Note: the PDK is modified. The flow below ran on ASAP7 with modified .lib files, in which the cells' delays, pin capacitances and power were randomly rescaled. The results are therefore not those of the original ASAP7. The other PDK files (.lef, .gds, wire RC) are unchanged.

--- config.mk ---
export PLATFORM = asap7
export DESIGN_NAME = cpu_boot_sequencer
export DESIGN_NICKNAME = d
export VERILOG_FILES = /design/src/rtl/cpu_boot_sequencer.sv
export SDC_FILE = /design/constraint.sdc
export NUM_CORES = 1
export LEC_CHECK = 0
export BUFFER_PORTS_ARGS = -buffer_cell BUFx2_ASAP7_75t_R
export CORE_UTILIZATION = 30
export CORNER = WC
export DETAILED_ROUTE_END_ITERATION = 7
export GPL_ROUTABILITY_DRIVEN = 0
export PLACE_DENSITY = 0.56
export SLEW_MARGIN = 20
export SYNTH_ARGS = -nofsm -noshare
export SYNTH_HDL_FRONTEND = slang
export SYNTH_SLANG_ARGS = --single-unit
export WC_NLDM_LIB_FILES = /design/modified/asap7sc7p5t_AO_RVT_SS_nldm_211120.lib /design/modified/asap7sc7p5t_INVBUF_RVT_SS_nldm_220122.lib /design/modified/asap7sc7p5t_OA_RVT_SS_nldm_211120.lib /design/modified/asap7sc7p5t_SIMPLE_RVT_SS_nldm_211120.lib /design/modified/asap7sc7p5t_SEQ_RVT_SS_nldm_220123.lib
--- constraint.sdc ---
# times in ps, capacitances in fF
create_clock -name clock -period 530 [get_ports clock]
set_clock_uncertainty 10 [all_clocks]
set_input_delay 79.5 -clock clock [delete_from_list [all_inputs] [get_ports clock]]
set_output_delay 79.5 -clock clock [all_outputs]
set_load 0.5 [all_outputs]
--- src/rtl/cpu_boot_sequencer.sv ---
// Boot sequencer: clears the register file, streams a program into memory,
// then releases the CPU reset for a fixed budget of cycles.
module cpu_boot_sequencer #(
  parameter int DATA_WIDTH     = 32,
  parameter int MEM_ADDR_WIDTH = 8,
  parameter int REG_COUNT      = 32,
  parameter int REG_ADDR_WIDTH = 5,
  parameter int CNT_WIDTH      = 16,
  parameter int INIT_MODE      = 1
) (
  input  logic                      clock,
  input  logic                      reset,
  input  logic                      start,
  input  logic                      abort,
  input  logic [CNT_WIDTH-1:0]      run_cycles,
  input  logic                      load_valid,
  input  logic [DATA_WIDTH-1:0]     load_data,
  input  logic                      load_last,
  output logic                      load_ready,
  output logic                      reg_we,
  output logic [REG_ADDR_WIDTH-1:0] reg_waddr,
  output logic [DATA_WIDTH-1:0]     reg_wdata,
  output logic                      mem_we,
  output logic [MEM_ADDR_WIDTH-1:0] mem_waddr,
  output logic [DATA_WIDTH-1:0]     mem_wdata,
  output logic                      cpu_reset,
  output logic                      busy,
  output logic                      done,
  output logic                      load_error,
  output logic [CNT_WIDTH-1:0]      cycle_count
);

  localparam logic [2:0] S_IDLE = 3'd0;
  localparam logic [2:0] S_REG  = 3'd1;
  localparam logic [2:0] S_MEM  = 3'd2;
  localparam logic [2:0] S_RUN  = 3'd3;
  localparam logic [2:0] S_DONE = 3'd4;

  logic [2:0]                state;
  logic [REG_ADDR_WIDTH-1:0] reg_cnt;
  logic [MEM_ADDR_WIDTH-1:0] mem_cnt;
  logic [CNT_WIDTH-1:0]      run_lat;
  logic [CNT_WIDTH-1:0]      cycle_nxt;
  logic                      reg_last;
  logic                      mem_full;

  assign reg_last  = reg_cnt == REG_ADDR_WIDTH'(REG_COUNT - 1);
  assign mem_full  = &mem_cnt;
  assign cycle_nxt = cycle_count + CNT_WIDTH'(1);

  assign load_ready = state == S_MEM;
  assign reg_we     = state == S_REG;
  assign mem_we     = load_ready && load_valid;
  assign cpu_reset  = state == S_RUN;
  assign done       = state == S_DONE;
  assign busy       = reg_we || load_ready || cpu_reset;

  // Register 0 is hard-wired to zero on the CPU side, so it never gets i.
  always_comb begin
    reg_wdata = '0;
    if (reg_we && INIT_MODE == 1 && reg_cnt != '0)
      reg_wdata = DATA_WIDTH'(reg_cnt);
  end

  assign reg_waddr = reg_we ? reg_cnt : '0;
  assign mem_waddr = mem_we ? mem_cnt : '0;
  assign mem_wdata = mem_we ? load_data : '0;

  always_ff @(posedge clock or negedge reset) begin
    if (!reset) begin
      state       <= S_IDLE;
      reg_cnt     <= '0;
      mem_cnt     <= '0;
      run_lat     <= '0;
      cycle_count <= '0;
      load_error  <= 1'b0;
    end else if (abort && state != S_IDLE) begin
      state <= S_IDLE;
    end else begin
      case (state)
        S_IDLE, S_DONE: begin
          if (start) begin
            state       <= S_REG;
            run_lat     <= run_cycles;
            cycle_count <= '0;
            load_error  <= 1'b0;
            reg_cnt     <= '0;
            mem_cnt     <= '0;
          end
        end
        S_REG: begin
          reg_cnt <= reg_cnt + REG_ADDR_WIDTH'(1);
          if (reg_last)
            state <= S_MEM;
        end
        S_MEM: begin
          if (load_valid) begin
            mem_cnt <= mem_cnt + MEM_ADDR_WIDTH'(1);
            if (load_last) begin
              state <= (run_lat == '0) ? S_DONE : S_RUN;
            end else if (mem_full) begin
              load_error <= 1'b1;
              state      <= S_DONE;
            end
          end
        end
        S_RUN: begin
          cycle_count <= cycle_nxt;
          if (cycle_nxt == run_lat)
            state <= S_DONE;
        end
        default: state <= S_IDLE;
      endcase
    end
  end

endmodule

--- asap7_excerpts/config.mk ---
# Some lines of asap7/config.mk
# A value set with ?= is a default, which the design's own settings replace.
export DONT_USE_CELLS          = *x1p*_ASAP7* *xp*_ASAP7*
export DONT_USE_CELLS          += SDF* ICG*
export IO_PLACER_H             ?= M4
export IO_PLACER_V             ?= M5
export PLACE_DENSITY ?= 0.60
export MIN_ROUTING_LAYER       ?= M2
export MIN_CLK_ROUTING_LAYER   ?= M4
export MAX_ROUTING_LAYER       ?= M7
--- asap7_excerpts/tech.lef ---
# Some lines of asap7/lef/asap7_tech_1x_201209.lef
LAYER M1
  TYPE ROUTING ;
  DIRECTION VERTICAL ;
  PITCH 0.036 ;
  WIDTH 0.018 ;
END M1
LAYER M2
  TYPE ROUTING ;
  DIRECTION HORIZONTAL ;
  WIDTH 0.018 ;
  PITCH 0.045 0.036 ;
END M2
LAYER M3
  TYPE ROUTING ;
  DIRECTION VERTICAL ;
  PITCH 0.036 ;
  WIDTH 0.018 ;
END M3
LAYER M4
  TYPE ROUTING ;
  DIRECTION HORIZONTAL ;
  PITCH 0.048 ;
  WIDTH 0.024 ;
END M4
LAYER M5
  TYPE ROUTING ;
  DIRECTION VERTICAL ;
  PITCH 0.048 ;
  WIDTH 0.024 ;
END M5
LAYER M6
  TYPE ROUTING ;
  DIRECTION HORIZONTAL ;
  PITCH 0.064 ;
  WIDTH 0.032 ;
END M6
LAYER M7
  TYPE ROUTING ;
  DIRECTION VERTICAL ;
  PITCH 0.064 ;
  WIDTH 0.032 ;
  TYPE ROUTING ;
  DIRECTION VERTICAL ;
END M7
# Some lines of asap7/lef/asap7sc7p5t_28_R_1x_220121a.lef
SITE asap7sc7p5t
  CLASS CORE ;
  SIZE 0.054 BY 0.270 ;
END asap7sc7p5t
--- asap7_excerpts/setRC.tcl ---
# Some lines of asap7/setRC.tcl
# Resistance in kohm and capacitance in fF, per um of wire. Final timing uses extracted values instead.
set_layer_rc -layer M2 -resistance 4.62311E-02 -capacitance 1.84542E-01
set_layer_rc -layer M3 -resistance 3.63251E-02 -capacitance 1.53955E-01
set_layer_rc -layer M4 -resistance 2.03083E-02 -capacitance 1.89434E-01
set_layer_rc -layer M5 -resistance 1.93005E-02 -capacitance 1.71593E-01
set_layer_rc -layer M6 -resistance 1.18619E-02 -capacitance 1.76146E-01
set_layer_rc -layer M7 -resistance 1.25311E-02 -capacitance 1.47030E-01
set_wire_rc -signal -resistance 3.23151E-02 -capacitance 1.73323E-01
set_wire_rc -clock -resistance 5.13971E-02 -capacitance 1.44549E-01
--- asap7_excerpts/modified/cells.lib ---
/* Modified .lib (not the original ASAP7 values) */
/* Excerpt of the modified library that the flow read. Cells: for some kinds of gate, the type with
   the most total area after synthesis of run 1. It also covers part of the worst setup path after
   layout of run 1. Delay tables are given for some arcs of that path, cut to the rows and columns
   near its slews and loads. The other tables are samples, cut to their first index points. Units
   and nominal conditions, the same in each file, are given once. Everything else is left out. */
/* /design/modified/asap7sc7p5t_AO_RVT_SS_nldm_211120.lib (modified) */
library (asap7sc7p5t_AO_RVT_SS_nldm_211120) {
  delay_model : table_lookup;
  capacitive_load_unit (1,ff);
  leakage_power_unit : "1pW";
  time_unit : "1ps";
  voltage_unit : "1V";
  input_threshold_pct_fall : 50;
  input_threshold_pct_rise : 50;
  nom_voltage : 0.63;
  output_threshold_pct_fall : 50;
  output_threshold_pct_rise : 50;
  slew_lower_threshold_pct_fall : 10;
  slew_lower_threshold_pct_rise : 10;
  slew_upper_threshold_pct_fall : 90;
  slew_upper_threshold_pct_rise : 90;
  lu_table_template (delay_template_7x7_x1) {
    variable_1 : input_net_transition;
    variable_2 : total_output_net_capacitance;
  }
  cell (AO21x1_ASAP7_75t_R) {
    area : 0.08748;
    leakage_power () {
      value : 1771.08;
    }
    pin (Y) {
      direction : output;
      function : "(A1 * A2) + (B)";
      timing () {
        related_pin : "A1";
        timing_sense : positive_unate;
        timing_type : combinational;
        cell_rise (delay_template_7x7_x1) {
          index_1 ("5, 10");
          index_2 ("0.72, 1.44, 2.88");
          values ( \
            "29.6818, 35.9979, 47.6346", \
            "31.2007, 37.5205, 49.1555" \
          );
        }
      }
    }
    pin (A1) {
      direction : input;
      capacitance : 0.39617;
      rise_capacitance : 0.39617;
      fall_capacitance : 0.390436;
    }
    pin (A2) {
      direction : input;
      capacitance : 0.406754;
      rise_capacitance : 0.406571;
      fall_capacitance : 0.406754;
    }
    pin (B) {
      direction : input;
      capacitance : 0.407439;
      rise_capacitance : 0.404513;
      fall_capacitance : 0.407439;
    }
  }
}
/* /design/modified/asap7sc7p5t_INVBUF_RVT_SS_nldm_220122.lib (modified) */
library (asap7sc7p5t_INVBUF_RVT_SS_nldm_211120) {
  lu_table_template (delay_template_7x7_x1) {
    variable_1 : input_net_transition;
    variable_2 : total_output_net_capacitance;
  }
  power_lut_template (power_template_7x7_x1) {
    variable_1 : input_transition_time;
    variable_2 : total_output_net_capacitance;
  }
  cell (BUFx2_ASAP7_75t_R) {
    area : 0.0729;
    leakage_power () {
      value : 3998.11;
    }
    pin (Y) {
      direction : output;
      function : "A";
      internal_power () {
        related_pin : "A";
        rise_power (power_template_7x7_x1) {
          index_1 ("5, 10");
          index_2 ("1.44, 2.88, 5.76");
          values ( \
            "0.102701, 0.107378, 0.111039", \
            "0.101281, 0.105802, 0.109502" \
          );
        }
      }
    }
    pin (A) {
      direction : input;
      capacitance : 0.38494;
      rise_capacitance : 0.38494;
      fall_capacitance : 0.384845;
    }
  }
  cell (BUFx6f_ASAP7_75t_R) {
    area : 0.1458;
    pin (Y) {
      direction : output;
      function : "A";
      timing () {
        related_pin : "A";
        timing_sense : positive_unate;
        timing_type : combinational;
        cell_fall (delay_template_7x7_x1) {
          index_1 ("20, 40");
          index_2 ("5.76, 11.52");
          values ( \
            "35.4118, 41.6219", \
            "43.0058, 49.1834" \
          );
        }
      }
    }
    pin (A) {
      direction : input;
      capacitance : 0.850622;
      rise_capacitance : 0.850622;
      fall_capacitance : 0.849695;
    }
  }
  cell (INVx1_ASAP7_75t_R) {
    area : 0.04374;
    leakage_power () {
      value : 1251.67;
    }
    pin (Y) {
      direction : output;
      function : "!A";
      timing () {
        related_pin : "A";
        timing_sense : negative_unate;
        timing_type : combinational;
        cell_rise (delay_template_7x7_x1) {
          index_1 ("5, 10, 20");
          index_2 ("0.72, 1.44");
          values ( \
            "9.04179, 13.3072", \
            "10.652, 14.9468", \
            "13.8411, 18.2262" \
          );
        }
      }
    }
    pin (A) {
      direction : input;
      capacitance : 0.61928;
      rise_capacitance : 0.61928;
      fall_capacitance : 0.61858;
    }
  }
}
/* /design/modified/asap7sc7p5t_OA_RVT_SS_nldm_211120.lib (modified) */
library (asap7sc7p5t_OA_RVT_SS_nldm_211120) {
  lu_table_template (delay_template_7x7_x1) {
    variable_1 : input_net_transition;
    variable_2 : total_output_net_capacitance;
  }
  cell (OA211x2_ASAP7_75t_R) {
    area : 0.11664;
    pin (Y) {
      direction : output;
      function : "(A1 * B * C) + (A2 * B * C)";
      timing () {
        related_pin : "A2";
        timing_sense : positive_unate;
        timing_type : combinational;
        cell_fall (delay_template_7x7_x1) {
          index_1 ("20, 40, 80");
          index_2 ("1.44, 2.88");
          values ( \
            "59.2717, 66.166", \
            "65.8222, 72.716", \
            "79.7157, 86.5924" \
          );
        }
      }
    }
    pin (A1) {
      direction : input;
      capacitance : 0.50682;
      rise_capacitance : 0.50406;
      fall_capacitance : 0.50682;
    }
    pin (A2) {
      direction : input;
      capacitance : 0.539171;
      rise_capacitance : 0.539171;
      fall_capacitance : 0.538667;
    }
    pin (B) {
      direction : input;
      capacitance : 0.408735;
      rise_capacitance : 0.408735;
      fall_capacitance : 0.403127;
    }
    pin (C) {
      direction : input;
      capacitance : 0.420175;
      rise_capacitance : 0.420175;
      fall_capacitance : 0.412461;
    }
  }
  cell (OA21x2_ASAP7_75t_R) {
    area : 0.10206;
    leakage_power () {
      value : 3244.38;
    }
    pin (Y) {
      direction : output;
      function : "(A1 * B) + (A2 * B)";
      timing () {
        related_pin : "A1";
        timing_sense : positive_unate;
        timing_type : combinational;
        cell_fall (delay_template_7x7_x1) {
          index_1 ("20, 40");
          index_2 ("1.44, 2.88");
          values ( \
            "45.0731, 51.0705", \
            "50.4364, 56.3942" \
          );
        }
      }
    }
    pin (A1) {
      direction : input;
      capacitance : 0.574566;
      rise_capacitance : 0.569331;
      fall_capacitance : 0.574566;
    }
    pin (A2) {
      direction : input;
      capacitance : 0.608075;
      rise_capacitance : 0.608075;
      fall_capacitance : 0.607202;
    }
    pin (B) {
      direction : input;
      capacitance : 0.595401;
      rise_capacitance : 0.595401;
      fall_capacitance : 0.588613;
    }
  }
}
/* /design/modified/asap7sc7p5t_SIMPLE_RVT_SS_nldm_211120.lib (modified) */
library (asap7sc7p5t_SIMPLE_RVT_SS_nldm_211120) {
  lu_table_template (delay_template_7x7_x1) {
    variable_1 : input_net_transition;
    variable_2 : total_output_net_capacitance;
  }
  power_lut_template (power_template_7x7_x1) {
    variable_1 : input_transition_time;
    variable_2 : total_output_net_capacitance;
  }
  cell (AND3x1_ASAP7_75t_R) {
    area : 0.08748;
    leakage_power () {
      value : 1598.27;
    }
    pin (Y) {
      direction : output;
      function : "(A * B * C)";
      timing () {
        related_pin : "A";
        timing_sense : positive_unate;
        timing_type : combinational;
        cell_rise (delay_template_7x7_x1) {
          index_1 ("5, 10, 20");
          index_2 ("0.72, 1.44");
          values ( \
            "26.5377, 31.3652", \
            "27.5394, 32.3385", \
            "29.8355, 34.6488" \
          );
        }
      }
      internal_power () {
        related_pin : "C";
        rise_power (power_template_7x7_x1) {
          index_1 ("5, 10, 20");
          index_2 ("0.72, 1.44");
          values ( \
            "0.0573474, 0.0594785", \
            "0.0559788, 0.0580625", \
            "0.0540724, 0.0560242" \
          );
        }
      }
    }
    pin (A) {
      direction : input;
      capacitance : 0.433448;
      rise_capacitance : 0.432166;
      fall_capacitance : 0.433448;
    }
    pin (B) {
      direction : input;
      capacitance : 0.403795;
      rise_capacitance : 0.403795;
      fall_capacitance : 0.396567;
    }
    pin (C) {
      direction : input;
      capacitance : 0.403171;
      rise_capacitance : 0.403171;
      fall_capacitance : 0.394547;
    }
  }
  cell (NAND2x1_ASAP7_75t_R) {
    area : 0.08748;
    leakage_power () {
      value : 1346.27;
    }
    pin (Y) {
      direction : output;
      function : "(!A) + (!B)";
      timing () {
        related_pin : "A";
        timing_sense : negative_unate;
        timing_type : combinational;
        cell_rise (delay_template_7x7_x1) {
          index_1 ("5, 10");
          index_2 ("0.72, 1.44");
          values ( \
            "13.4356, 17.6959", \
            "14.9114, 19.2082" \
          );
        }
      }
    }
    pin (A) {
      direction : input;
      capacitance : 0.832409;
      rise_capacitance : 0.832409;
      fall_capacitance : 0.803178;
    }
    pin (B) {
      direction : input;
      capacitance : 0.832;
      rise_capacitance : 0.831917;
      fall_capacitance : 0.832;
    }
  }
  cell (NOR2x1_ASAP7_75t_R) {
    area : 0.08748;
    leakage_power () {
      value : 2853.84;
    }
    pin (Y) {
      direction : output;
      function : "(!A * !B)";
      timing () {
        related_pin : "A";
        timing_sense : negative_unate;
        timing_type : combinational;
        cell_rise (delay_template_7x7_x1) {
          index_1 ("5, 10, 20");
          index_2 ("0.72, 1.44");
          values ( \
            "12.1319, 16.1775", \
            "13.5518, 17.6274", \
            "16.0099, 20.116" \
          );
        }
      }
    }
    pin (A) {
      direction : input;
      capacitance : 0.752164;
      rise_capacitance : 0.730474;
      fall_capacitance : 0.752164;
    }
    pin (B) {
      direction : input;
      capacitance : 0.764523;
      rise_capacitance : 0.764523;
      fall_capacitance : 0.763145;
    }
  }
  cell (OR3x1_ASAP7_75t_R) {
    area : 0.08748;
    leakage_power () {
      value : 1357.97;
    }
    pin (Y) {
      direction : output;
      function : "(A) + (B) + (C)";
      timing () {
        related_pin : "A";
        timing_sense : positive_unate;
        timing_type : combinational;
        cell_fall (delay_template_7x7_x1) {
          index_1 ("20, 40");
          index_2 ("0.72, 1.44");
          values ( \
            "49.2784, 55.5769", \
            "55.5983, 61.8577" \
          );
        }
      }
    }
    pin (A) {
      direction : input;
      capacitance : 0.417376;
      rise_capacitance : 0.417376;
      fall_capacitance : 0.416814;
    }
    pin (B) {
      direction : input;
      capacitance : 0.388286;
      rise_capacitance : 0.383275;
      fall_capacitance : 0.388286;
    }
    pin (C) {
      direction : input;
      capacitance : 0.388682;
      rise_capacitance : 0.381892;
      fall_capacitance : 0.388682;
    }
  }
  cell (OR4x1_ASAP7_75t_R) {
    area : 0.10206;
    pin (Y) {
      direction : output;
      function : "(A) + (B) + (C) + (D)";
      timing () {
        related_pin : "D";
        timing_sense : positive_unate;
        timing_type : combinational;
        cell_fall (delay_template_7x7_x1) {
          index_1 ("10, 20, 40");
          index_2 ("0.72, 1.44");
          values ( \
            "66.0175, 73.2106", \
            "68.0637, 75.2661", \
            "71.6967, 78.9075" \
          );
        }
      }
    }
    pin (A) {
      direction : input;
      capacitance : 0.421031;
      rise_capacitance : 0.421031;
      fall_capacitance : 0.418889;
    }
    pin (B) {
      direction : input;
      capacitance : 0.387509;
      rise_capacitance : 0.382646;
      fall_capacitance : 0.387509;
    }
    pin (C) {
      direction : input;
      capacitance : 0.384448;
      rise_capacitance : 0.37844;
      fall_capacitance : 0.384448;
    }
    pin (D) {
      direction : input;
      capacitance : 0.398959;
      rise_capacitance : 0.391621;
      fall_capacitance : 0.398959;
    }
  }
  cell (OR5x1_ASAP7_75t_R) {
    area : 0.11664;
    pin (Y) {
      direction : output;
      function : "(A) + (B) + (C) + (D) + (E)";
      timing () {
        related_pin : "C";
        timing_sense : positive_unate;
        timing_type : combinational;
        cell_fall (delay_template_7x7_x1) {
          index_1 ("5, 10, 20, 40");
          index_2 ("0.72, 1.44");
          values ( \
            "76.6435, 84.7311", \
            "77.8336, 85.909", \
            "79.9472, 88.0017", \
            "83.8052, 91.8839" \
          );
        }
      }
    }
    pin (A) {
      direction : input;
      capacitance : 0.367124;
      rise_capacitance : 0.367124;
      fall_capacitance : 0.365542;
    }
    pin (B) {
      direction : input;
      capacitance : 0.330402;
      rise_capacitance : 0.325662;
      fall_capacitance : 0.330402;
    }
    pin (C) {
      direction : input;
      capacitance : 0.329227;
      rise_capacitance : 0.323058;
      fall_capacitance : 0.329227;
    }
    pin (D) {
      direction : input;
      capacitance : 0.3302;
      rise_capacitance : 0.322933;
      fall_capacitance : 0.3302;
    }
    pin (E) {
      direction : input;
      capacitance : 0.358469;
      rise_capacitance : 0.35045;
      fall_capacitance : 0.358469;
    }
  }
  cell (TIEHIx1_ASAP7_75t_R) {
    area : 0.04374;
    leakage_power () {
      value : 2.04262;
    }
    pin (H) {
      direction : output;
      function : "1";
    }
  }
  cell (XNOR2x2_ASAP7_75t_R) {
    area : 0.16038;
    leakage_power () {
      value : 6461.52;
    }
    pin (Y) {
      direction : output;
      function : "(A * B) + (!A * !B)";
      timing () {
        related_pin : "A";
        timing_sense : positive_unate;
        timing_type : combinational;
        when : "B";
        cell_rise (delay_template_7x7_x1) {
          index_1 ("5, 10, 20");
          index_2 ("1.44, 2.88, 5.76");
          values ( \
            "22.2359, 26.3395, 33.4299", \
            "23.1587, 27.2638, 34.3548", \
            "24.9774, 29.075, 36.1683" \
          );
        }
      }
    }
    pin (A) {
      direction : input;
      capacitance : 0.884147;
      rise_capacitance : 0.883349;
      fall_capacitance : 0.884147;
    }
    pin (B) {
      direction : input;
      capacitance : 0.841615;
      rise_capacitance : 0.841615;
      fall_capacitance : 0.758175;
    }
  }
}
/* /design/modified/asap7sc7p5t_SEQ_RVT_SS_nldm_220123.lib (modified) */
library (asap7sc7p5t_SEQ_RVT_SS_nldm_220123) {
  lu_table_template (delay_template_7x7) {
    variable_1 : input_net_transition;
    variable_2 : total_output_net_capacitance;
  }
  power_lut_template (passive_power_template_7x1) {
    variable_1 : input_transition_time;
  }
  cell (DFFASRHQNx1_ASAP7_75t_R) {
    area : 0.37908;
    leakage_power () {
      value : 8209;
    }
    pin (QN) {
      direction : output;
      function : "IQN";
      timing () {
        related_pin : "CLK";
        timing_sense : non_unate;
        timing_type : rising_edge;
        cell_fall (delay_template_7x7) {
          index_1 ("40, 80");
          index_2 ("0.72, 1.44");
          values ( \
            "64.949, 71.4938", \
            "72.66, 79.2302" \
          );
        }
      }
    }
    pin (CLK) {
      direction : input;
      capacitance : 0.342846;
      rise_capacitance : 0.342846;
      fall_capacitance : 0.342383;
      internal_power () {
        when : "(!D * !RESETN * !SETN * !QN)";
        rise_power (passive_power_template_7x1) {
          index_1 ("5, 10, 20");
          values ( \
            "0.210145, 0.208589, 0.206124" \
          );
        }
      }
    }
    pin (D) {
      direction : input;
      capacitance : 0.416971;
      rise_capacitance : 0.416971;
      fall_capacitance : 0.412137;
    }
    pin (RESETN) {
      direction : input;
      capacitance : 0.55618;
      rise_capacitance : 0.55618;
      fall_capacitance : 0.553842;
    }
    pin (SETN) {
      direction : input;
      capacitance : 0.810864;
      rise_capacitance : 0.810864;
      fall_capacitance : 0.810461;
    }
    ff (IQN,IQNN) {
      clear : "!SETN";
      clocked_on : "CLK";
      next_state : "!D";
      preset : "!RESETN";
    }
  }
}
Results with the modified .lib:
Word level (Yosys, flattened, before mapping)
Index checks and enable logic that the tools add are counted.
{"block": "classes", "n_eq_ne": 15, "bitwise": 1, "n_reduce_logical": 20, "add_sub_neg": 3, "n_mux": 25}
{"op": "$mux W32", "count": 1}
{"op": "$pmux W16 S2", "count": 1}
{"op": "$mux W3", "count": 8}
{"op": "$mux W8", "count": 3}
{"op": "$add A16 B1 Y16 const B", "count": 1}
{"op": "$eq A16 B16 Y1", "count": 1}
{"op": "$logic_not A16 Y1", "count": 1}
{"op": "$mux W16", "count": 1}
{"op": "$pmux W8 S2", "count": 1}
{"op": "$mux W5", "count": 3}
{"op": "$pmux W3 S4", "count": 1}
{"op": "$pmux W5 S2", "count": 1}
{"op": "$reduce_and A3 Y1", "count": 3}
{"op": "$add A8 B1 Y8 const B", "count": 1}
{"op": "$reduce_and A8 Y1", "count": 1}
{"op": "$eq A3 B2 Y1 const B", "count": 2}
{"op": "$ne A2 B2 Y1 const B", "count": 3}
{"op": "$ne A3 B1 Y1 const B", "count": 2}
{"op": "$reduce_and A6 Y1", "count": 1}
{"op": "$reduce_bool A2 Y1", "count": 3}
{"op": "$add A5 B1 Y5 const B", "count": 1}
{"op": "$eq A5 B5 Y1 const B", "count": 1}
{"op": "$reduce_and A5 Y1", "count": 1}
{"op": "$reduce_bool A5 Y1", "count": 1}
{"op": "15 further kinds", "count": 21}
{"block": "totals", "word_cells": 70, "output_inout_bits": 100, "register_bits": 49}

Depth between registers and ports, before layout
Gate-level depths: netlist of run 1.
{"block": "logic_depth", "word_depth": 6, "depth_mapped": 11, "mapped_depth_nobuf": 8}

Worst setup path before layout of run 1
Ideal clock, no wire load.
{"block": "synth_timing", "kind": "flip-flop to flip-flop", "start": "register cycle_count[3]", "end": "register state[0]", "arrival_ps": 551.8, "setup_ps": 7.5, "slack_ps": -39.4, "stages_incl_launch_ff": 12, "required_ps": 512.5, "cell_sequence": "DFFASRHQNx1 > BUFx6f > OR4x1 > BUFx6f > OR2x2 > BUFx6f > OA21x2 > OR4x1 > OR5x1 > OA21x2 > OR3x1 > BUFx6f"}
{"block": "synth_via", "elab_chain_len": 4}
{"item": "from (decl)", "line_no": "30", "text": "output logic [CNT_WIDTH-1:0] cycle_count"}
{"item": "from (signal assigned)", "line_no": "108", "text": "cycle_count <= cycle_nxt;"}
{"item": "$add A16 B1 Y16", "line_no": "49", "text": "assign cycle_nxt = cycle_count + CNT_WIDTH'(1);"}
{"item": "$eq A16 B16 Y1", "line_no": "109", "text": "if (cycle_nxt == run_lat)"}
{"item": "$ne A3 B1 Y1 (no source line)"}
{"item": "$reduce_and A5 Y1 (no source line)"}
{"item": "to (signal assigned)", "line_no": "100", "text": "state <= (run_lat == '0) ? S_DONE : S_RUN;"}
{"item": "to (decl)", "line_no": "39", "text": "logic [2:0] state;"}
Every way passes these cells.
A chain may end at the register's enable or synchronous reset.

Worst setup path after layout of run 1
{"block": "layout_timing", "start": "register cycle_count[2]", "end": "register state[0]"}
Same word-level chain as after synthesis.

Cells and area after synthesis of run 1, for the excerpt's cell types
{"cell_type": "DFFASRHQNx1", "count": 49, "total_area_um2": 18.575}
{"cell_type": "BUFx2", "count": 125, "total_area_um2": 9.112}
{"cell_type": "AND3x1", "count": 50, "total_area_um2": 4.374}
{"cell_type": "AO21x1", "count": 48, "total_area_um2": 4.199}
{"cell_type": "NOR2x1", "count": 36, "total_area_um2": 3.149}
{"cell_type": "OA21x2", "count": 29, "total_area_um2": 2.960}
{"cell_type": "OR3x1", "count": 22, "total_area_um2": 1.925}
{"cell_type": "XNOR2x2", "count": 10, "total_area_um2": 1.604}
{"cell_type": "INVx1", "count": 33, "total_area_um2": 1.443}
{"cell_type": "OR4x1", "count": 12, "total_area_um2": 1.225}
{"cell_type": "NAND2x1", "count": 9, "total_area_um2": 0.787}
{"cell_type": "BUFx6f", "count": 5, "total_area_um2": 0.729}
{"cell_type": "OA211x2", "count": 3, "total_area_um2": 0.350}
{"cell_type": "OR5x1", "count": 3, "total_area_um2": 0.350}
{"cell_type": "TIEHIx1", "count": 1, "total_area_um2": 0.044}
{"cell_type": "types not in the excerpt (17)", "count": 73, "total_area_um2": 8.427}
{"cell_type": "total", "count": 508, "total_area_um2": 59.253}

Worst setup path after layout of run 1, arc by arc
Extracted parasitics: loads include the wires, and delays are computed at the effective capacitance, not at the whole load.
{"block": "layout_launch", "kind": "flip-flop to flip-flop", "launch_clk_at_ps": 92.7}
{"cell_type": "DFFASRHQNx1", "arc": "CLK to QN", "edge_in_out": "rise to fall", "wire_delay_in_ps": 0.0, "in_slew_ps": 44.8, "load_fF": 1.41, "cell_delay_ps": 72.1, "out_arrival_ps": 164.8}
{"cell_type": "OR4x1", "arc": "D to Y", "edge_in_out": "fall to fall", "wire_delay_in_ps": 0.1, "in_slew_ps": 30.8, "load_fF": 1.00, "cell_delay_ps": 72.7, "out_arrival_ps": 237.6}
{"cell_type": "BUFx6f", "arc": "A to Y", "edge_in_out": "fall to fall", "wire_delay_in_ps": 0.1, "in_slew_ps": 28.5, "load_fF": 6.82, "cell_delay_ps": 39.3, "out_arrival_ps": 277.0}
{"cell_type": "OR2x2", "arc": "A to Y", "edge_in_out": "fall to fall", "wire_delay_in_ps": 1.0, "in_slew_ps": 22.0, "load_fF": 1.98, "cell_delay_ps": 47.6, "out_arrival_ps": 325.6}
{"cell_type": "OA211x2", "arc": "A2 to Y", "edge_in_out": "fall to fall", "wire_delay_in_ps": 0.2, "in_slew_ps": 23.3, "load_fF": 0.67, "cell_delay_ps": 56.7, "out_arrival_ps": 382.5}
{"cell_type": "OA21x2", "arc": "A2 to Y", "edge_in_out": "fall to fall", "wire_delay_in_ps": 0.1, "in_slew_ps": 23.0, "load_fF": 0.73, "cell_delay_ps": 43.6, "out_arrival_ps": 426.1}
{"cell_type": "OR5x1", "arc": "C to Y", "edge_in_out": "fall to fall", "wire_delay_in_ps": 0.1, "in_slew_ps": 16.4, "load_fF": 0.66, "cell_delay_ps": 78.5, "out_arrival_ps": 504.6}
{"cell_type": "OA21x2", "arc": "A1 to Y", "edge_in_out": "fall to fall", "wire_delay_in_ps": 0.0, "in_slew_ps": 28.3, "load_fF": 2.70, "cell_delay_ps": 52.3, "out_arrival_ps": 557.0}
{"cell_type": "OR3x1", "arc": "A to Y", "edge_in_out": "fall to fall", "wire_delay_in_ps": 0.5, "in_slew_ps": 27.7, "load_fF": 0.55, "cell_delay_ps": 50.2, "out_arrival_ps": 607.7}
{"block": "layout_capture", "arrival_ps": 607.7, "required_ps": 607.0, "slack_ps": -0.7}

Results with the modified .lib:
==> results of run 1 <==
==> flip-flops by register name, indices dropped and copies added (netlist names) <==
| register | count |
|---|---|
| cycle_count | 16 |
| run_lat | 16 |
| mem_cnt | 8 |
| reg_cnt | 5 |
| state | 3 |
| load_error | 1 |
==> synthesized netlist by cell type <==
cell and instances:
NOR3x1 2, BUFx6f 5, AO21x1 48, OR5x1 3
DFFASRHQNx1 49, OA211x2 3, OA21x2 29, XNOR2x1 2
INVx2 1, AOI211x1 1, XNOR2x2 10, OR2x2 8
AND4x1 4, AND5x1 2, OAI22x1 1, OR3x1 22
INVx1 33, NOR2x1 36, AOI22x1 1, TIELOx1 1
TIEHIx1 1, XOR2x2 8, AOI21x1 4, AO32x1 2
AND3x1 50, AND2x2 9, BUFx2 125, BUFx3 3
AO22x1 1, NAND2x1 9, OAI21x1 23, OR4x1 12
==> through the flow <==
stage	cell area (sq um)	cells	TNS [ps]	total power [mW]	setup slack (ps)
final	70.33	720	-0.7036	0.4580	-0.7036
after detailed placement	68.77	706	0	0.4235	0.2082
after global routing	70.33	720	-27.09	0.4831	-14.85
after global placement	68.77	706	0	0.4215	7.109
after CTS	70.33	720	0	0.4626	0.4199
after floorplan	62.49	582	-78.20	0.3864	-38.51
==> power breakdown <==
part           total [mW]  internal [mW]  leakage, nW  switching (mW)
logic               0.257          0.142         1260           0.114
clock network      0.0367         0.0114         21.2          0.0253
registers           0.164          0.121          208          0.0427
==> cell type report <==
type	count	area [sq um]	share of cell area, %
clock buffer	5	0.5103	0.7255
multi-input combinational	290	28.99	41.21
tie	76	3.324	4.726
clock inverter	3	0.1750	0.2488
tap	102	2.974	4.229
inverter	34	1.502	2.135
timing repair buffer	161	14.29	20.32
sequential	49	18.57	26.41
==> path summary, 6_finish.rpt <==
check / start / end / slack [ps] / depth (start not counted)
min in group asynchronous: reset / cycle_count[11]$_DFFE_PN0P_ / 19 / 2
max in group asynchronous: reset / run_lat[3]$_DFFE_PN0P_ / 452 / 2
max reg2reg: cycle_count[2]$_DFFE_PN0P_ / state[0]$_DFFE_PN0P_ / -0.7 / 8
min reg2reg: load_error$_DFFE_PN0P_ / load_error$_DFFE_PN0P_ / 57 / 1
min: run_cycles[14] / run_lat[14]$_DFFE_PN0P_ / 18 / 2
max: cycle_count[2]$_DFFE_PN0P_ / state[0]$_DFFE_PN0P_ / -0.7 / 8
==> kinds of logic after synthesis <==
| family | Yosys count | share of synthesized area (%) |
|---|---|---|
| DFF | 49 | 31.35 |
| other | 2 | 0.1476 |
| xor gates and xnor gates | 20 | 5.463 |
| buffers and inverters | 167 | 19.59 |
| and+or+nand+nor | 157 | 24.06 |
| AOI/OAI and AO/OA | 113 | 19.39 |
==> metal layers <==
layer / up-vias / track usage (%) / part of all wire (%)
M6: 0 / 0 / 0
M5: 0 / 1.601 / 3.1
M4: 52 / 2.752 / 11
M7: - / 0 / 0
M3: 277 / 12.53 / 46
M2: 2414 / 14.44 / 40
M1: 1738 / - / -
==> worst reg2reg max path, stage delays in order (launching register included) <==
cell	delay [ps]
DFFASRHQNx1	72
OR4x1	73
BUFx6f	39
OR2x2	49
OA211x2	57
OA21x2	44
OR5x1	79
OA21x2	52
OR3x1	51
==> repair_timing <==
action | CTS | global route
setup buffers | 6 | 0
pin swaps | 1 | 0
endpoints found under the hold margin | 0 | 0
setup endpoints to repair | 2 | 3
==> summary.md, run 1 <==
| Metric | Value |
|---|---|
| Critical path type | reg -> reg |
| Final Util | 36.52% |
| # setup viols final | 1 |
| Proportion of layout cells with a drive suffix above 1 | 38.35% |
| Average cell area after synthesis | 0.1166 sq um |
| Final-stage net count | 671 |
| Clock tree from TritonCTS | built |
| CORE AREA | 192.6 sq um |
| Failing checks | negative setup slack |
| Die Ht | 16.05 microns |
| Fillers | 969 |
| Critical Path Slowest Stage Cell | OR5x1 |
| Max VDD drop | 1.623 mV |
| Total CTS buffers | 5 |
| Final WS setup | -0.7036 ps |
| ANT nets after route | 0 |
| Final Hold Viols | 0 |
| Row count | 51 |
| Die Width | 16.05 microns |
| Initial drt markers | 132 |
| Final WL | 1366 microns |
| Period utilization | 100.1% |
| #FFs+latches synth | 49 |
| CP required | 607 ps |
| Total GRT Usage | 6.417% |
| Worst path most repeated cell | OA21x2 |
| CP Max Fanout | 10 |
| Slew headroom | 57.20% |
| H-Tree Depth | 2 |
| Hold-fix buffers, CTS | 0 |
| Slowest stage delay, CP | 78 ps |
| Syn Inst Count | 508 |
| Minimum clock period | 530.7 ps |
| Detailed Place HPWL | 1067 microns |
| Synthesized area | 59.25 sq um |
| CP top delay family | simple AND/OR/NAND/NOR gates |
| Synth top area share | 31.35% |
| Slew Viols, Final | 0 |
| Hold_ws | 18.15 ps |
| DRC Markers | 0 |
| Via count | 4,481 |
| Skew-Pair Late Insertion Delay | 93 ps |
| Worst setup EP type | flip-flop |
| Leak Pwr | 1492 nW |
| Top post-synthesis cells by area | DFFASRHQNx1 (31%), BUFx2 (15%), AND3x1 (7.4%) |
| Starting Density | 30.77% |
| Worst Max-Slew Pin Slew | 137.0 ps |
| Top Ports | 154 |
| IO buf count | 126 |
| Post-synth top area cell | DFFASRHQNx1 |
| Wire length on M2 | 540 microns |
| M4 wire len | 152 microns |
| Achievable Freq | 1884 MHz |
| Vias per cell | 6.224 |
| Root Driver | BUFx4 |
| Vias in the first global route | 4,282 |
| Clock Path Buffers | 2 |
| Full die area | 257.7 sq um |
| Min-delay worst type | in -> reg |
| Worst-path clk slew | 45 ps |
| WP buf/inv | 1 |
| Netlist cell types | 32 |
| GRT overflow | 0 |
| MaxCap Viol Count | 0 |
| Diode count | 0 |
| Synth warnings | 1 |
| Drt wl/cell | 1.897 microns |
| Sequential fraction of the synthesis area | 31.35% |
| Power density cells | 6512 mW/mm^2 |
| First-pass detailed-route iteration total | 3 |
| First-pass GRT wire length | 2155 microns |
| CP Cell Sequence | OR4x1, BUFx6f, OR2x2, OA211x2, OA21x2, OR5x1, OA21x2, OR3x1 |
| CTS resizes | 0 |
| RSZ-0062 raised after global routing | yes |
| Crit path arrival time | 608 ps |
| Commonest non-fill, non-tap cell in the layout | BUFx2 |
| M3 WL | 630 microns |
| Startpoint types | flip-flop |
| CTS Sinks | 49 |
| Synth-to-Final Area Change | 18.70% |
| Outcome | finished with violations |
| Most frequent cells in the layout | BUFx2 (126), AND3x1 (50), DFFASRHQNx1 (49), TIEHIx1 (49), AO21x1 (48) |
| Pin count of the biggest net entering global routing | 50 |
(Power assumes the default switching activity.)
==> inputs of run 2 (changes only) <==
- RECOVER_POWER: not set -> 25
Results with the modified .lib:
==> summary.md, run 2 (same netlist as run 1, synthesis figures left out) <==
| Metric | Value |
|---|---|
| GR Layer Usage M3 | 12.53% (unchanged) |
| Failing checks | negative setup slack |
| ANT nets after route | 0 (unchanged) |
| Critical path type | reg -> reg |
| Worst setup EP type | flip-flop |
| Most frequent cells in the layout | BUFx2 (127), AND3x1 (50), DFFASRHQNx1 (49), TIEHIx1 (49), AO21x1 (48) |
| Placed cells | 706 (unchanged) |
| Initial drt markers | 132 (unchanged) |
| CP Max Fanout | 10 (unchanged) |
| CP top delay family | simple AND/OR/NAND/NOR gates |
| RSZ-0062 raised after global routing | yes |
| Min-delay worst type | in -> reg |
| Hold-fix buffers, CTS | 0 (unchanged) |
| Worst path most repeated cell | OA21x2 |
| Proportion of layout cells with a drive suffix above 1 | 38.35% (unchanged) |
| Via count | 4,484 (+0.067%) |
| CTS Sinks | 49 (unchanged) |
| Period utilization | 100.1% (unchanged) |
| H-Tree Depth | 2 (unchanged) |
| # setup viols final | 1 (unchanged) |
| Fillers | 971 (+0.21%) |
| Outcome | finished with violations |
| Final Hold Viols | 0 (unchanged) |
| Clock Path Buffers | 2 (unchanged) |
| Slew Viols, Final | 0 (unchanged) |
| MaxCap Viol Count | 0 (unchanged) |
| Drt wl/cell | 1.897 microns (unchanged) |
| Skew-Pair Late Insertion Delay | 93 ps (about the same) |
| Max VDD drop | 1.624 mV (about the same) |
| GR Util M4 | 2.752% (unchanged) |
| Achievable Freq | 1884 MHz (unchanged) |
| Top Registers | cycle_count x16, run_lat x16, mem_cnt x8 |
| CP Cell Sequence | OR4x1, BUFx6f, OR2x2, OA211x2, OA21x2, OR5x1, OA21x2, OR3x1 |
| Vias per cell | 6.228 (about the same) |
| Critical Path Slowest Stage Cell | OR5x1 |
| Synth-to-Final Area Change | 18.58% |
| Crit path arrival time | 608 ps (about the same) |
| Root Driver | BUFx4 |
| Starting Density | 30.77% (unchanged) |
| First-pass GRT wire length | 2155 microns (unchanged) |
| Final-stage net count | 671 (unchanged) |
| Die Ht | 16.05 microns (unchanged) |
| Hold_ws | 18.14 ps (-0.01490 ps) |
| WP buf/inv | 1 (unchanged) |
| Worst-path clk slew | 45 ps (about the same) |
| GRT overflow | 0 (unchanged) |
| CORE AREA | 192.6 sq um (unchanged) |
| Final cell count without fillers | 720 (unchanged) |
| Pin count of the biggest net entering global routing | 50 (unchanged) |
| Register area | 18.57 sq um (unchanged) |
| Final Util | 36.48% (-0.038 points) |
| Vias in the first global route | 4,282 (unchanged) |
| Leak Pwr | 1488 nW (-0.27%) |
| Slowest stage delay, CP | 78 ps (about the same) |
| Slew headroom | 2.630% (-55 points) |
| Diode count | 0 (unchanged) |
| Full die area | 257.7 sq um (unchanged) |
| DRC Markers | 0 (unchanged) |
| Row count | 51 (unchanged) |
| IO buf count | 126 (unchanged) |
| M2 usage | 14.44% (unchanged) |
| Detailed Place HPWL | 1067 microns (unchanged) |
| First-pass detailed-route iteration total | 3 (unchanged) |
| Die Width | 16.05 microns (unchanged) |
| Power density cells | 6518 mW/mm^2 (about the same) |
| Total GRT Usage | 6.417% (unchanged) |
| Clock tree from TritonCTS | built |
| Setup TNS | -0.7036 ps (unchanged) |
| Worst Max-Slew Pin Slew | 311.6 ps (+174.6 ps) |
| Commonest non-fill, non-tap cell in the layout | BUFx2 |
| Final WS setup | -0.7036 ps (unchanged) |
| Worst slack, placed | 0.2082 ps (unchanged) |
| GRT busiest layer | M2 |
| Startpoint types | flip-flop |
| Total CTS buffers | 5 (unchanged) |
| Area of the multi-input gates | 28.99 sq um (unchanged) |
| Minimum clock period | 530.7 ps (unchanged) |
| Top Ports | 154 (unchanged) |
| CP required | 607 ps (about the same) |
| Final WL | 1366 microns (unchanged) |
[run 2: layout make-up]
| class | instances | share of cell area [%] |
|---|---|---|
| Inverter | 34 | 2.137 |
| Sequential cell | 49 | 26.44 |
| Clock inverter | 3 | 0.2490 |
| Tap cell | 102 | 4.233 |
| Timing Repair Buffer | 161 | 20.23 |
| Clock buffer | 5 | 0.7263 |
| Multi-Input combinational cell | 290 | 41.25 |
| Tie cell | 76 | 4.731 |
[run 2: power by group]
group	leakage, nW	switching (mW)	internal (mW)	total (mW)
registers	208	0.0427	0.121	0.164
clock network	21.2	0.0253	0.0114	0.0367
logic	1260	0.114	0.142	0.257
total	1490	0.182	0.274	0.458
[run 2: repair_timing]
action / in CTS / in global routing
cloned: 0 / 0
pin swaps: 1 / 0
resized for setup: 0 / 0
setup buffers: 6 / 0
endpoints found under the setup margin: 2 / 3
[run 2: path summary, 6_finish.rpt]
kind,from,end,slack [ps],depth (start not counted)
setup / recovery,cycle_count[2]$_DFFE_PN0P_,state[0]$_DFFE_PN0P_,-0.7,8
hold / removal,run_cycles[14],run_lat[14]$_DFFE_PN0P_,18,2
setup reg to reg,cycle_count[2]$_DFFE_PN0P_,state[0]$_DFFE_PN0P_,-0.7,8
hold reg to reg,load_error$_DFFE_PN0P_,load_error$_DFFE_PN0P_,57,1
max in group asynchronous,reset,mem_cnt[2]$_DFFE_PN0P_,367,2
min in group asynchronous,reset,cycle_count[11]$_DFFE_PN0P_,82,2
[run 2: through the flow]
stage | total power, mW | cell area [sq um]
global route | 0.4831 | 70.26
CTS | 0.4626 | 70.33
detailed placement | 0.4235 | 68.77
global placement | 0.4215 | 68.77
finish | 0.4580 | 70.26
floorplan | 0.3864 | 62.49
[run 2: worst register-to-register path, stage by stage (launching register included)]
cell and delay (ps):
DFFASRHQNx1 72, OR4x1 73, BUFx6f 39, OR2x2 49, OA211x2 57, OA21x2 44, OR5x1 79, OA21x2 52
OR3x1 51
[run 2: metal layers]
| layer | wire (microns) | part of all wire (%) |
|---|---|---|
| M4 | 152 | 11 |
| M2 | 540 | 40 |
| M5 | 42 | 3.1 |
| M3 | 630 | 46 |
| M7 | 0 | 0 |
| M6 | 0 | 0 |
==> inputs of run 3 (changes only) <==
- ABC_AREA: not set -> 1
Results with the modified .lib:
==> summary.md, run 3 <==
| Metric | Value |
|---|---|
| Outcome | finished with violations |
| Failing checks | max-slew violations |
| Largest family of logic cells by synthesized area | simple AND/OR/NAND/NOR gates |
| Compound-Gate Fraction of Synth Area | 10.60% (-8.8 points) |
| Top Ports | 154 (unchanged) |
| Vias in the first global route | 3,709 (-13%) |
| Top Registers | cycle_count x16, run_lat x16, mem_cnt x8 |
| Commonest non-fill, non-tap cell in the layout | BUFx2 |
| CTS Sinks | 49 (unchanged) |
| Xor/xnor cell area share of the yosys netlist | 8.902% (+3.4 points) |
| Top FF cell, synth | DFFASRHQNx1 |
| Min-delay worst type | in -> reg |
| First-pass GRT wire length | 1846 microns (-14%) |
| RSZ-0062 raised after global routing | no |
| DRC Markers | 0 (unchanged) |
| CORE AREA | 191.1 sq um (-0.77%) |
| Adder-cell share of the synthesized area | 0% (unchanged) |
| Synth warnings | 1 (unchanged) |
| Critical path type | reg -> out |
| Period utilization | 93.03% (-7.1 points) |
| Full die area | 254.1 sq um (-1.4%) |
| Drt wl/cell | 1.832 microns (-3.4%) |
| Leak Pwr | 1250 nW (-16%) |
| Average cell area after synthesis | 0.1200 sq um (+2.9%) |
| Achievable Freq | 2028 MHz (+7.6%) |
| Diode count | 0 (unchanged) |
| Slew headroom | -3.959% (-6.6 points) |
| Synth top area share | 31.86% (+0.51 points) |
| Skew-Pair Late Insertion Delay | 90 ps (-3 ps) |
| Proportion of layout cells with a drive suffix above 1 | 35.79% (-2.6 points) |
| Reg-to-reg setup timing slack | 90 ps (+91 ps) |
| Setup TNS | 0 ps (+0.7036 ps) |
| H-Tree Depth | 2 (unchanged) |
| Final WL | 1231 microns (-9.9%) |
| Die Width | 15.94 microns (-0.70%) |
| Startpoint types | flip-flop |
| Most frequent cells in the layout | BUFx2 (128), AND3x1 (56), DFFASRHQNx1 (49), TIEHIx1 (49), NOR2x1 (46) |
| Worst Max-Slew Pin Slew | 332.7 ps (+21.09 ps) |
| Max VDD drop | 1.385 mV (-15%) |
| Final-stage net count | 623 (-7.2%) |
| Synth-to-Final Area Change | 12.15% |
| Netlist cell types | 31 (-3.1%) |
| Slew Viols, Final | 50 (+50) |
| Minimum clock period | 493.1 ps (-37.62 ps) |
| Hold-fix buffers, CTS | 0 (unchanged) |
| CP Max Fanout | 35 (+25) |
| Crit path arrival time | 404 ps (-204 ps) |
| Sequential fraction of the synthesis area | 31.86% (+0.51 points) |
| Count leader, synth | BUFx2 |
| Worst slack, placed | 99.17 ps (+98.96 ps) |
| Root Driver | BUFx4 |
| Clock Path Buffers | 2 (unchanged) |
| Synth top cells by count | BUFx2 (114), AND3x1 (57), DFFASRHQNx1 (49) |
| Via count | 3,988 (-11%) |
| MaxCap Viol Count | 0 (unchanged) |
| Power density cells | 5275 mW/mm^2 (-19%) |
| Die Ht | 15.94 microns (-0.70%) |
| # setup viols final | 0 (-1) |
| Worst-path clk slew | 42 ps (-3 ps) |
| GRT overflow | 0 (unchanged) |
| First-pass detailed-route iteration total | 3 (unchanged) |
| CP required | 441 ps (-167 ps) |
| Simple-gate share of the synthesized area | 28.01% (+3.9 points) |
| Final WS setup | 36.92 ps (+37.62 ps) |
| #FFs+latches synth | 49 (unchanged) |
| Starting Density | 30.51% (-0.26 points) |
| IO buf count | 126 (unchanged) |
| Post-synth top area cell | DFFASRHQNx1 |
| Pin count of the biggest net entering global routing | 50 (unchanged) |
| Top post-synthesis cells by area | DFFASRHQNx1 (32%), BUFx2 (14%), AND3x1 (8.6%) |
| Final Power | 0.3449 mW (-25%) |
| Worst setup EP type | output port |
| Vias per cell | 5.935 (-4.7%) |
| Synthesized area | 58.31 sq um (-1.6%) |
| Row count | 51 (unchanged) |
| Total GRT Usage | 5.693% (-0.72 points) |
| Clock tree from TritonCTS | built |
| Final Hold Viols | 0 (unchanged) |
| Fillers | 953 (-1.9%) |
| Fraction of registers with async set/reset | 100.0% (unchanged) |
| ANT nets after route | 0 (unchanged) |
| Detailed Place HPWL | 967.7 microns (-9.3%) |
| Syn Inst Count | 486 (-4.3%) |
| Total CTS buffers | 5 (unchanged) |
| Initial drt markers | 100 (-24%) |
run 3: layout make-up:
type                       count  area (sq um)  share of cell area, %
clock buffer                   7        0.6998                  1.070
tap                          102         2.974                  4.548
clock inverter                 1       0.05832                0.08919
sequential                    49         18.57                  28.41
inverter                      49         2.202                  3.367
timing repair buffer         131         9.842                  15.05
multi-input combinational    257         27.72                  42.39
tie                           76         3.324                  5.084
run 3: layer usage:
layer / global-route usage (%) / wire [microns]
M2: 12.88 / 478
M3: 10.87 / 544
M4: 2.477 / 152
M5: 1.655 / 55
M6: 0 / 0
M7: 0 / 0
run 3: timing repair:
item,CTS,global route
resized for setup,0,1
endpoints found under the setup margin,0,34
setup buffers,0,0
run 3: cell families after synthesis:
logic type,after synthesis
AND/OR/NAND/NOR,167
other,2
XOR/XNOR,32
AO/OA/AOI/OAI,58
buffers and inverters,178
flip-flops,49
run 3: final timing paths:
check                                                start                      end  depth (start not counted)
worst max register to register  cycle_count[0]$_DFFE_PN0P_     state[0]$_DFFE_PN0P_                         10
worst min-delay path                        run_cycles[11]  run_lat[11]$_DFFE_PN0P_                          2
worst max-delay path                  state[1]$_DFFE_PN0P_            mem_wdata[20]                          5
min in group asynchronous                            reset  run_lat[11]$_DFFE_PN0P_                          2
max in group asynchronous                            reset     state[0]$_DFFE_PN0P_                          2
worst min register to register      reg_cnt[4]$_DFFE_PN0P_   reg_cnt[4]$_DFFE_PN0P_                          1
run 3: stage by stage:
step,instance area [sq um],cells,util [%],hold WS (ps)
2_1_floorplan,61.54,560,-,49.73
3_3_place_gp,64.69,664,33.85,52.59
3_5_place_dp,64.69,664,33.85,53.44
4_1_cts,65.45,672,34.25,18.87
5_1_grt,65.39,672,34.22,15.11
6_report,65.39,672,34.22,21.07
run 3: power by group:
group | internal (mW) | switching, mW
sequential | 0.0995 | 0.0239
combinational | 0.0925 | 0.0905
clock | 0.0135 | 0.0238
run 3: worst max-delay path: stages (launching register included):
cell and delay, ps:
DFFASRHQNx1 85, INVx1 36, AND3x2 61, BUFx6f 58, AND3x1 38, BUFx2 28
